File: config.mk
export PLATFORM = ihp-sg13g2
export DESIGN_NAME = cpu_op_issuer
export DESIGN_NICKNAME = d
export VERILOG_FILES = /design/src/rtl/cpu_issuer_pkg.sv /design/src/rtl/sat_counter.sv /design/src/rtl/cpu_op_issuer.sv
export SDC_FILE = /design/constraint.sdc
export NUM_CORES = 1
export LEC_CHECK = 0
export ABC_AREA = 0
export BUFFER_PORTS_ARGS = -buffer_cell sg13g2_buf_1
export CELL_PAD_IN_SITES_DETAIL_PLACEMENT = 1
export CELL_PAD_IN_SITES_GLOBAL_PLACEMENT = 1
export CORE_MARGIN = 25
export CORE_UTILIZATION = 43
export CTS_BUF_LIST = sg13g2_buf_16
export CTS_CLUSTER_DIAMETER = 150
export DETAILED_ROUTE_END_ITERATION = 7
export MAX_ROUTING_LAYER = Metal4
export PLACE_DENSITY = 0.93
export RECOVER_POWER = 50
export SYNTH_ARGS = -nofsm -noshare
export SYNTH_HDL_FRONTEND = slang
export SYNTH_SLANG_ARGS = --single-unit
File: constraint.sdc
create_clock -name clk -period 4.2 [get_ports clk]
set_input_delay 0.63 -clock clk [delete_from_list [all_inputs] [get_ports clk]]
set_output_delay 0.63 -clock clk [all_outputs]
set_load 0.02 [all_outputs]
File: src/rtl/cpu_issuer_pkg.sv
// Shared types and constants for the operation issuer.
// Port widths, controller output indices, FSM states, completion codes.
package cpu_issuer_pkg;

  localparam int X_W     = 14;
  localparam int Y_W     = 29;
  localparam int Y19_IDX = 18;
  localparam int Y20_IDX = 19;

  typedef enum logic [1:0] {
    S_IDLE = 2'd0,
    S_RUN  = 2'd1,
    S_DONE = 2'd2
  } state_t;

  typedef enum logic [1:0] {
    DK_Y19 = 2'b00,
    DK_Y20 = 2'b01,
    DK_TMO = 2'b10,
    DK_RSV = 2'b11
  } done_kind_t;

endpackage

File: src/rtl/sat_counter.sv
// Saturating up-counter with synchronous increment.
// Asynchronous active-high clear; holds at all-ones.
module sat_counter #(
  parameter int W = 16
) (
  input  logic         clk,
  input  logic         rst,
  input  logic         inc,
  output logic [W-1:0] cnt
);

  always_ff @(posedge clk or posedge rst) begin
    if (rst)
      cnt <= '0;
    else if (inc && (cnt != {W{1'b1}}))
      cnt <= cnt + 1'b1;
  end

endmodule

File: src/rtl/cpu_op_issuer.sv
// Issues condition vectors to a microprogram controller and
// watches its outputs for completion, timeout and silent steps.
module cpu_op_issuer
  import cpu_issuer_pkg::*;
#(
  parameter int TIMEOUT = 32,
  parameter int CNT_W   = 16
) (
  input  logic             clk,
  input  logic             rst,
  input  logic             op_valid,
  output logic             op_ready,
  input  logic [X_W-1:0]   op_word,
  input  logic [Y_W-1:0]   y_in,
  output logic [X_W-1:0]   x_out,
  output logic             busy,
  output logic             done,
  output logic [1:0]       done_kind,
  output logic             silent_err,
  output logic [CNT_W-1:0] op_count,
  output logic [CNT_W-1:0] silent_count
);

  localparam int SW = (TIMEOUT < 2) ? 1 : $clog2(TIMEOUT);
  localparam logic [SW-1:0] LAST = SW'(TIMEOUT - 1);

  if (TIMEOUT < 2) begin : g_bad_timeout
    $error("cpu_op_issuer: TIMEOUT must be at least 2");
  end

  state_t        state;
  state_t        state_nxt;
  logic [SW-1:0] step_cnt;
  logic          y19;
  logic          y20;
  logic          last;
  logic          silent;
  logic          run;
  logic          accept;

  assign y19    = y_in[Y19_IDX];
  assign y20    = y_in[Y20_IDX];
  assign last   = (step_cnt == LAST);
  assign silent = (y_in == '0);
  assign run    = (state == S_RUN);
  assign accept = (state == S_IDLE) && op_valid;

  assign op_ready = (state == S_IDLE);
  assign busy     = (state == S_RUN) || (state == S_DONE);
  assign done     = (state == S_DONE);

  always_ff @(posedge clk or posedge rst) begin
    if (rst)
      state <= S_IDLE;
    else
      state <= state_nxt;
  end

  always_comb begin
    state_nxt = state;
    unique case (state)
      S_IDLE: if (op_valid) state_nxt = S_RUN;
      S_RUN:  if (y19 || y20 || last) state_nxt = S_DONE;
      S_DONE: state_nxt = S_IDLE;
      default: state_nxt = S_IDLE;
    endcase
  end

  always_ff @(posedge clk or posedge rst) begin
    if (rst) begin
      x_out      <= '0;
      step_cnt   <= '0;
      done_kind  <= DK_Y19;
      silent_err <= 1'b0;
    end else begin
      if (accept) begin
        x_out    <= op_word;
        step_cnt <= '0;
      end
      if (run) begin
        step_cnt <= step_cnt + 1'b1;
        if (silent) silent_err <= 1'b1;
        // y19 beats y20 beats timeout
        if (y19)       done_kind <= DK_Y19;
        else if (y20)  done_kind <= DK_Y20;
        else if (last) done_kind <= DK_TMO;
      end
    end
  end

  sat_counter #(.W(CNT_W)) u_op_cnt (
    .clk (clk),
    .rst (rst),
    .inc (done),
    .cnt (op_count)
  );

  sat_counter #(.W(CNT_W)) u_silent_cnt (
    .clk (clk),
    .rst (rst),
    .inc (run && silent),
    .cnt (silent_count)
  );

endmodule

-- Word-level counts from Yosys, hierarchy flattened
Cells that the tools add are included.
- add/sub/neg operators: 3
- equal/unequal tests: 7
- muxes and demuxes: 8
- reduce and logical (&&, ||, !) cells: 14
- operators by type and width (kind ; count):
    $add 16x1->16 const B ; 2
    $ne 16x16->1 const B ; 2
    $logic_not 29->1 ; 1
    $mux 2 ; 5
    $mux 5 ; 2
    $reduce_and 2->1 ; 3
    $add 5x1->5 const B ; 1
    $eq 5x5->1 const B ; 1
    $logic_and 1x1->1 ; 4
    $pmux 2 s2 ; 1
    $logic_or 1x1->1 ; 3
    $reduce_bool 3->1 ; 1
    $eq 2x1->1 const B ; 1
    $eq 2x2->1 const B ; 1
    $logic_not 2->1 ; 1
    $ne 2x1->1 const B ; 1
    $ne 2x2->1 const B ; 1
    $reduce_bool 2->1 ; 1
- register bits after elaboration: 56
- input port bits: 46
- output and inout port bits: 52
- logic and storage cells: 39

-- Depth between registers and ports, before layout
Gate-level depths: netlist of the first run.
- depth after elaboration: 4
- mapped depth: 6
- gate-level depth less buffers: 5

-- Cells and area by module
From an unflattened synthesis of the first run, not the netlist that was laid out.
- cell total of the unflattened synthesis: 241
- area, all modules: 4742.8 µm²
- modules (own cells, without submodules) (module ; instances ; cells each ; area an instance (µm²) ; seq. area each (µm²)):
    sat_counter ; 2 ; 76 ; 1386.2 ; 783.8
    cpu_op_issuer ; 1 ; 89 ; 1970.4 ; 1175.7

-- Least setup slack after synthesis of the first run
OpenSTA, ideal clock, no wires.
- path type: input port to flip-flop
- start point: in y_in[28]
- end point: reg u_silent_cnt.cnt[8]
- library setup time: 125 ps
- arrival: 1495 ps
- required time: 4075 ps
- setup slack: 2580 ps
- cell stages on the path: 6
- buffers on the path: 1
- cells stage by stage: nor4_1 nand4_1 nor3_2 buf_2 nand3_1 xnor2_1
- word-level cells in the longest chain between the ends: 3
- RTL lines (element ; RTL line ; text):
    from (decl) ; cpu_op_issuer.sv:14 ; input logic [Y_W-1:0] y_in,
    $logic_not 29->1 ; cpu_op_issuer.sv:44 ; assign silent = (y_in == '0);
    $logic_and 1x1->1 ; cpu_op_issuer.sv:101 ; .inc (run && silent),
    $logic_and 1x1->1 ; sat_counter.sv:15 ; else if (inc && (cnt != {W{1'b1}}))
    to (signal assigned) ; sat_counter.sv:16 ; cnt <= cnt + 1'b1;
    to (decl) ; sat_counter.sv:9 ; output logic [W-1:0] cnt
No other way between the ends.
A chain may end at the register's enable or synchronous reset.

-- Worst setup path after layout of the first run
- start point: in y_in[19]
- end point: reg u_silent_cnt.cnt[5]
The elaborated chain is that of the path after synthesis.

==> results of run 1 <==
[logic make-up (layout without fill, tap and decap cells)]
group,count (synthesis),count (layout),share of synthesized area
flops,56,56,0.600
xor+xnor,18,18,0.0571
simple gates,94,94,0.196
buf+inv,13,129,0.0175
compound gates,28,28,0.0579
mux,18,18,0.0714
[final cells by class]
| class | instances | area (sq um) | share of cell area |
|---|---|---|---|
| Sequential cell | 56 | 2740 | 0.477 |
| Multi-Input combinational cell | 158 | 1750 | 0.304 |
| Clock buffer | 9 | 408 | 0.0709 |
| Timing Repair Buffer | 111 | 806 | 0.140 |
| Inverter | 9 | 49.0 | 0.00851 |
[state kept, by name, summed over array words and instances (netlist names)]
name,count
u_op_cnt.cnt,16
u_silent_cnt.cnt,16
x_out,14
done_kind,2
state,2
silent_err,1
step_cnt,5
[power breakdown]
part | internal (W) | switching (W)
sequential | 0.000842 | 0.0000455
clock | 0.000311 | 0.000142
combinational | 0.0000874 | 0.000131
[worst max-delay path: cells and delay by family]
family | cells | cell delay (ns)
buffers and inverters | 3 | 0.44
muxes | 1 | 0.15
and+or+nand+nor | 4 | 0.66
[layout by cell type (no fill, tap or decap), drive strengths merged]
| cell type | n |
|---|---|
| and3 | 3 |
| nor3 | 5 |
| nand2b | 3 |
| xnor2 | 15 |
| nor4 | 6 |
| a22oi | 2 |
| and4 | 4 |
| nor2b | 4 |
| buf | 120 |
| inv | 9 |
| nand4 | 9 |
| nand2 | 14 |
| and2 | 8 |
| mux2 | 18 |
| nand3 | 21 |
| or3 | 1 |
| nor2 | 12 |
| or2 | 4 |
| a21oi | 12 |
| a21o | 2 |
| dfrbpq | 56 |
| xor2 | 3 |
| o21ai | 12 |
[metal layers]
layer   routed length (microns)  vias up
Metal1                        -     1086
Metal2                     5550      922
Metal3                     4660        7
Metal4                       40        0
Metal5                        0        -
[path summary, 6_finish.rpt]
kind | start | endpoint | slack, ns | cells after the start
setup / recovery | y_in[19] | u_silent_cnt.cnt[5] | 2.37 | 8
hold / removal | u_silent_cnt.cnt[2] | u_silent_cnt.cnt[2] | 0.29 | 1
setup reg to reg | state[0] | u_silent_cnt.cnt[5] | 2.66 | 7
hold reg to reg | u_silent_cnt.cnt[2] | u_silent_cnt.cnt[2] | 0.29 | 1
max in group asynchronous | rst | u_op_cnt.cnt[3] | 2.45 | 6
min in group asynchronous | rst | x_out[2] | 0.77 | 2
[metrics by stage]
step | instance area [sq um] | utilization
2_1_floorplan | 4570 | -
5_1_grt | 5760 | 0.573
6_report | 5760 | 0.573
3_3_place_gp | 5350 | 0.532
3_5_place_dp | 5350 | 0.532
4_1_cts | 5760 | 0.573
==> flow_summary.yaml, run 1 <==
grt:
  use_metal3: 0.0983
  grt_use_metal2: 0.152
  busiest_layer: "Metal2"
  metal4_usage: 0
  grt-ovfl-total: 0
  grt_pass1_vias: 2261
  antenna_found_initial: 0
  grt_first_pass_wirelength_microns: 16000
  grt_max_degree: 9
  grt.total_usage: 0.0848
placement:
  pre_cts_ws_ns: 2.22
  post-dp-hpwl_microns: 8600
  dp_cells: 334
  io_buffers: 97
  gp_congestion: 0.726
critical_path:
  cp_slowest_stage_delay_ns: 0.21
  crit_required_ns: 4.24
  crit_slowest_cell: "nor3_2"
  path_class: "in -> reg"
  path_cells: "buf_1, nor2_1, nand3_1, nor3_2, buf_1, buf_1, nand3_1, mux2_1"
  cp.arrival_ns: 1.88
  worst_setup_path_start_kind: "input pin"
  critPathMaxFanout: 8
  cpMostUsedCell: "buf_1"
  cp-end-kind: "flop"
yosys:
  syn_avg_cell_area_sq_um: 20.1
  yosysWarnings: 1
  synthTopCellsByCount: "dfrbpq_1 (56), nand3_1 (21), mux2_1 (18)"
  seq_area_frac_synth: 0.600
  ys_types: 28
  synth_ff_type: "dfrbpq_1"
  synth_area_leaders: "dfrbpq_1 (60%), mux2_1 (7.1%), xnor2_1 (4.8%), nand3_1 (4.2%), a21oi_1 (2.4%)"
  syn-num-nets: 273
  ys_ff_latch: 56
  yosys.area.top_type: "dfrbpq_1"
  netlist.area_leader.share: 0.600
  netlist_instances: 227
  yosysMostFrequentCell: "dfrbpq_1"
  synth_area_sq_um: 4570
cts:
  htreeDepth: 3
  cts_buffers: 9
  cts-hold-fix-buffers: 0
  post_cts.repair.setup_buffers: 0
  cts.path.max_buffers: 2
  postCtsResizedCells: 0
  clock_sinks: 56
  clk_pin_slew_ns: 0.02
  cts_root_buf: "buf_16"
  clk-insertion-delay-late_ns: 0.16
  cts_tree: "done"
sta:
  clock_skew_ns: 0.00242
  fin_setup_tns_ns: 0
  hold_viol: 0
  min_period_ns: 1.83
  tightest_slew_ns: 0.297
  max_clock_freq_mhz: 546
  rsz0062_at_grt: "no"
  holdWs_ns: 0.292
  fanout_violations: 0
  max-slew-margin-rel: 0.881
  setup_viol: 0
  slew_violations: 0
  finalCritPeriodShare: 0.436
  worst_slack_ns: 2.37
final_layout:
  n_fill_cell: 637
  nets: 391
  drive_gt1_frac: 0.0437
  n_antenna_cell: 0
  final_cells: 343
  area_growth_pct: 25.9
die:
  rows: 26
  die_h_microns: 153
  fp.dieW_microns: 153
  ios: 98
  taps: 0
  coreArea_sq_um: 10000
  start_util: 0.455
  die_area_sq_um: 23400
detailed_routing:
  drcViolationCount: 0
  drtIter0Drc: 116
  drt_pre_antenna_iters: 4
  routed_wl_microns: 10200
  vias: 2015
  avgViaCountPerCell: 5.87
  antenna_left: 0
  wl_per_cell_microns: 29.9
power:
  peakVddDrop_v: 0.00243
  power_w: 0.00156
  leakagePower_nw: 269
  p_per_area_nw_per_um2: 271
min_path:
  hp-class: "reg -> reg"
job:
  drv_cap: 0
status:
  status: "finished, final reports clean"
Power figures use the tool's default switching activity.
==> inputs of run 2 (changes only) <==
--- a/config.mk
+++ b/config.mk
@@ -10,12 +10,12 @@
 export CELL_PAD_IN_SITES_DETAIL_PLACEMENT = 1
 export CELL_PAD_IN_SITES_GLOBAL_PLACEMENT = 1
 export CORE_MARGIN = 25
-export CORE_UTILIZATION = 43
+export CORE_UTILIZATION = 36
 export CTS_BUF_LIST = sg13g2_buf_16
 export CTS_CLUSTER_DIAMETER = 150
 export DETAILED_ROUTE_END_ITERATION = 7
 export MAX_ROUTING_LAYER = Metal4
-export PLACE_DENSITY = 0.93
+export PLACE_DENSITY = 0.83
 export RECOVER_POWER = 50
 export SYNTH_ARGS = -nofsm -noshare
 export SYNTH_HDL_FRONTEND = slang
==> constraint.sdc (replaced) <==
create_clock -name clk -period 1.5 [get_ports clk]
set_input_delay 0.225 -clock clk [delete_from_list [all_inputs] [get_ports clk]]
set_output_delay 0.225 -clock clk [all_outputs]
set_load 0.02 [all_outputs]
==> flow_summary.yaml, run 2 (synthesis gave the netlist of run 1 again) <==
status:
  status: "finished, final reports clean"
detailed_routing:
  wl_per_cell_microns: 30.1
  avgViaCountPerCell: 5.71
  routed_wl_microns: 10500
  drcViolationCount: 0
  antenna_left: 0
  drt_pre_antenna_iters: 4
  drtIter0Drc: 105
  vias: 1987
power:
  pwr-share-clk: 0.294
  leakagePower_nw: 404
  power.switching_w: 0.000894
  power_w: 0.00437
  peakVddDrop_v: 0.00567
  p_sw_frac: 0.204
  p_per_area_nw_per_um2: 755
  combPwrFrac: 0.139
  p_seq_frac: 0.567
  internal_power_w: 0.00348
final_layout:
  area_growth_pct: 26.7
  final_cell_mix: "buf_1 (116), dfrbpq_1 (56), nand3_1 (21)"
  drive_gt1_frac: 0.0431
  seq_area_sq_um: 2740
  multi_input_area_sq_um: 1750
  n_antenna_cell: 0
  largestRegisters: "u_op_cnt.cnt x16, u_silent_cnt.cnt x16, x_out x14"
  n_fill_cell: 817
  fin_util: 0.472
  nets: 396
  final_common_cell: "buf_1"
die:
  fp.dieW_microns: 163
  coreArea_sq_um: 12300
  start_util: 0.373
  rows: 29
  die_h_microns: 163
  die_area_sq_um: 26500
  ios: 98
  taps: 0
sta:
  fin_setup_tns_ns: 0
  clock_skew_ns: 0.00464
  slew_violations: 0
  tightest_slew_ns: 0.257
  max_clock_freq_mhz: 790
  setup_viol: 0
  hold_viol: 0
  finalCritPeriodShare: 0.844
  max-slew-margin-rel: 0.898
  fanout_violations: 0
  rsz0062_at_grt: "no"
  min_period_ns: 1.27
cts:
  postCtsResizedCells: 0
  clock_sinks: 56
  htreeDepth: 3
  cts_root_buf: "buf_16"
  cts_tree: "done"
  clk_pin_slew_ns: 0.02
  clk-insertion-delay-late_ns: 0.16
  cts_buffers: 9
  post_cts.repair.setup_buffers: 0
  cts-hold-fix-buffers: 0
  cts.path.max_buffers: 2
critical_path:
  worst_setup_path_start_kind: "flop"
  path_class: "reg -> reg"
  critPathMaxFanout: 5
  reg2reg_slack_ns: 0.23
  cp.arrival_ns: 1.31
  cp-end-kind: "flop"
  r2r_cells: 5
  worstReg2RegStart: "u_op_cnt.cnt[0]"
  critical_path.reg2reg.endpoint: "u_op_cnt.cnt[10]"
  crit_required_ns: 1.54
min_path:
  hp-class: "in -> reg"
  hp-start: "y_in[18]"
  holdPathStages: 2
  min_to: "done_kind[0]"
grt:
  grt_first_pass_wirelength_microns: 16300
  grt_max_degree: 9
  grt_pass1_vias: 2192
  grt.total_usage: 0.0778
  grt-ovfl-total: 0
  antenna_found_initial: 0
job:
  drv_cap: 0
placement:
  io_buffers: 97
  post-dp-hpwl_microns: 8710
  gp_congestion: 0.738
[run 2: cell types whose count changed in the layout (fill, tap and decap cells not counted), sizes merged]
cell,change
buf,+5
[run 2: final cells by class]
type                       count  share of cell area
inverter                       9             0.00846
clock buffer                   9              0.0705
sequential                    56               0.474
multi-input combinational    158               0.302
timing repair buffer         116               0.145
[run 2: layer usage]
metal,routed length [microns],part of all wire,GRT usage
Metal5,0,0,-
Metal4,92,0.0088,0
Metal3,4720,0.45,0.0861
Metal2,5660,0.54,0.145
[run 2: worst max-delay path by stage]
stage | start | endpoint | slack, ns | cells past startpoint
final | u_op_cnt.cnt[0] | u_op_cnt.cnt[10] | 0.23 | 5
after global routing | u_op_cnt.cnt[0] | u_op_cnt.cnt[10] | 0.12 | 5
after CTS | u_op_cnt.cnt[0] | u_op_cnt.cnt[10] | 0.22 | 5
after detailed placement | y_in[25] | u_silent_cnt.cnt[1] | 0.11 | 8
after global placement | y_in[28] | u_silent_cnt.cnt[0] | 0.17 | 8
after floorplan | rst | done_kind[0] | 0.09 | 1
[run 2: stage by stage]
stage	worst slack (ns)	hold WS, ns	instances	area, sq um
floorplan	0.0857	0.271	227	4570
global placement	0.166	0.281	339	5390
detailed placement	0.108	0.287	339	5390
CTS	0.217	0.234	348	5800
global route	0.116	0.238	348	5790
finish	0.234	0.238	348	5790
[run 2: power groups by stage]
stage	Sequential, W	Combinational (W)	Clock (W)
4_1_cts	0.00249	0.000632	0.00131
3_3_place_gp	0.00249	0.000614	0
2_1_floorplan	0.00260	0.000259	0
5_1_grt	0.00251	0.000680	0.00135
3_5_place_dp	0.00250	0.000633	0
6_report	0.00248	0.000608	0.00128
[run 2: worst max-delay path, cell delays in order (launching register included)]
cell,delay (ns)
dfrbpq_1,0.21
and2_1,0.15
nand4_1,0.23
nor3_2,0.24
nand4_1,0.19
xnor2_1,0.13
==> inputs of run 3 (changes only) <==
==> constraint.sdc (replaced) <==
create_clock -name clk -period 1 [get_ports clk]
set_input_delay 0.15 -clock clk [delete_from_list [all_inputs] [get_ports clk]]
set_output_delay 0.15 -clock clk [all_outputs]
set_load 0.02 [all_outputs]
==> flow_summary.yaml, run 3 (synthesis gave the netlist of run 1 again) <==
min_path:
  hp-class: "in -> reg"
critical_path:
  worst_setup_path_start_kind: "flop"
  reg2reg_slack_ns: -0.12
  crit_slowest_cell: "dfrbpq_2"
  critPathLaunch: "state[0]"
  worstReg2RegStart: "state[0]"
  cpMostUsedCell: "buf_1"
  cp-end-kind: "flop"
  cp_slowest_stage_delay_ns: 0.18
  crit_required_ns: 1.04
  r2r_cells: 8
  cp.arrival_ns: 1.16
  critPathMaxFanout: 3
  critPathCapture: "u_op_cnt.cnt[9]"
  path_class: "reg -> reg"
  critical_path.reg2reg.endpoint: "u_op_cnt.cnt[9]"
  path_cells: "buf_1, nor2b_2, nand4_1, buf_4, nor3_2, buf_1, nand3_1, xnor2_1"
final_layout:
  n_antenna_cell: 0
  largestRegisters: "u_op_cnt.cnt x16, u_silent_cnt.cnt x16, x_out x14"
  area_growth_pct: 42.9
  fin_util: 0.533
  final_common_cell: "buf_1"
  drive_gt1_frac: 0.151
  final_cell_mix: "buf_1 (164), dfrbpq_1 (45), nand3_1 (21)"
  nets: 465
sta:
  min_period_ns: 1.12
  max-slew-margin-rel: 0.909
  clock_skew_ns: 0.00573
  fin_setup_tns_ns: -1.65
  fanout_violations: 0
  rsz0062_at_grt: "yes"
  worst_slack_ns: -0.119
  tightest_slew_ns: 0.229
  holdWs_ns: 0.176
  max_clock_freq_mhz: 894
  setup_viol: 25
  hold_viol: 0
  slew_violations: 0
  finalCritPeriodShare: 1.12
die:
  taps: 0
  rows: 29
  die_area_sq_um: 26500
  ios: 98
  fp.dieW_microns: 163
  die_h_microns: 163
  coreArea_sq_um: 12300
  start_util: 0.373
detailed_routing:
  drtIter0Drc: 86
  vias: 2272
  wl_per_cell_microns: 28.1
  routed_wl_microns: 11900
  avgViaCountPerCell: 5.36
  antenna_left: 0
  drcViolationCount: 0
  drt_pre_antenna_iters: 4
cts:
  clock_sinks: 56
  cts_root_buf: "buf_16"
  clk-insertion-delay-late_ns: 0.17
  cts_buffers: 9
  cts_tree: "done"
  clk_pin_slew_ns: 0.02
  cts.path.max_buffers: 2
  htreeDepth: 3
status:
  violations: "negative setup slack"
  status: "complete, but fails checks"
power:
  peakVddDrop_v: 0.0184
  leakagePower_nw: 355
  p_per_area_nw_per_um2: 1040
job:
  drv_cap: 0
grt:
  grt_pass1_vias: 2556
  antenna_found_initial: 0
  grt_max_degree: 9
  grt_first_pass_wirelength_microns: 18100
  grt.total_usage: 0.0855
  grt-ovfl-total: 0
placement:
  post-dp-hpwl_microns: 9550
  io_buffers: 97
  gp_congestion: 0.768
[run 3: changes by cell type in the layout (fill, tap and decap cells not counted), sizes merged]
cell | before | now
buf | 125 | 194
inv | 9 | 16
[run 3: worst min-delay path by stage]
stage / from / to / slack (ns) / depth (start not counted)
finish: op_word[12] / x_out[12] / 0.18 / 2
global placement: done_kind[0] / done_kind[0] / 0.28 / 2
global route: op_word[12] / x_out[12] / 0.16 / 2
floorplan: y_in[18] / done_kind[0] / 0.23 / 1
CTS: op_word[3] / x_out[3] / 0.16 / 2
detailed placement: done_kind[0] / done_kind[0] / 0.30 / 2
[run 3: per-stage QoR]
step	worst slack (ns)	instance area [sq um]	std cells	power (W)
floorplan	-0.231	4640	227	0.00429
CTS	-0.0883	6470	419	0.00681
detailed placement	-0.250	5860	389	0.00479
global route	-0.187	6530	424	0.00705
finish	-0.119	6530	424	0.00678
global placement	-0.181	5860	389	0.00474
[run 3: per-layer routing]
layer / track usage / vias to the layer above / wire (microns)
Metal4: 0 / 0 / 87
Metal1: - / 1240 / -
Metal2: 0.160 / 1015 / 6830
Metal3: 0.0940 / 17 / 5000
Metal5: - / - / 0
[run 3: layout make-up]
| class | count | area, sq um |
|---|---|---|
| Clock buffer | 9 | 408 |
| Fill cell | 833 | 5730 |
| Inverter | 9 | 49.0 |
| Timing Repair Buffer | 185 | 1450 |
| Multi-Input combinational cell | 158 | 1830 |
| Clock inverter | 7 | 38.1 |
| Sequential cell | 56 | 2760 |
[run 3: critical path, delay by kind of cell (launching register included)]
family / cells / cell delay, ns
and+or+nand+nor: 4 / 0.40
buffers and inverters: 3 / 0.29
DFF: 1 / 0.18
xor gates and xnor gates: 1 / 0.12
[run 3: power breakdown]
part           internal, W  switching [W]  total [W]
clock              0.00133       0.000655    0.00198
sequential         0.00354       0.000132    0.00367
combinational     0.000469       0.000654    0.00112
[run 3: repair_timing]
| action | CTS | global route |
|---|---|---|
| hold buffers | 0 | 0 |
| setup buffers | 14 | 8 |
| endpoints found under the hold margin | 0 | 0 |
| setup endpoints to repair | 27 | 38 |
| cloned | 0 | 0 |
| pin swaps | 20 | 20 |
| gates resized for setup | 17 | 17 |
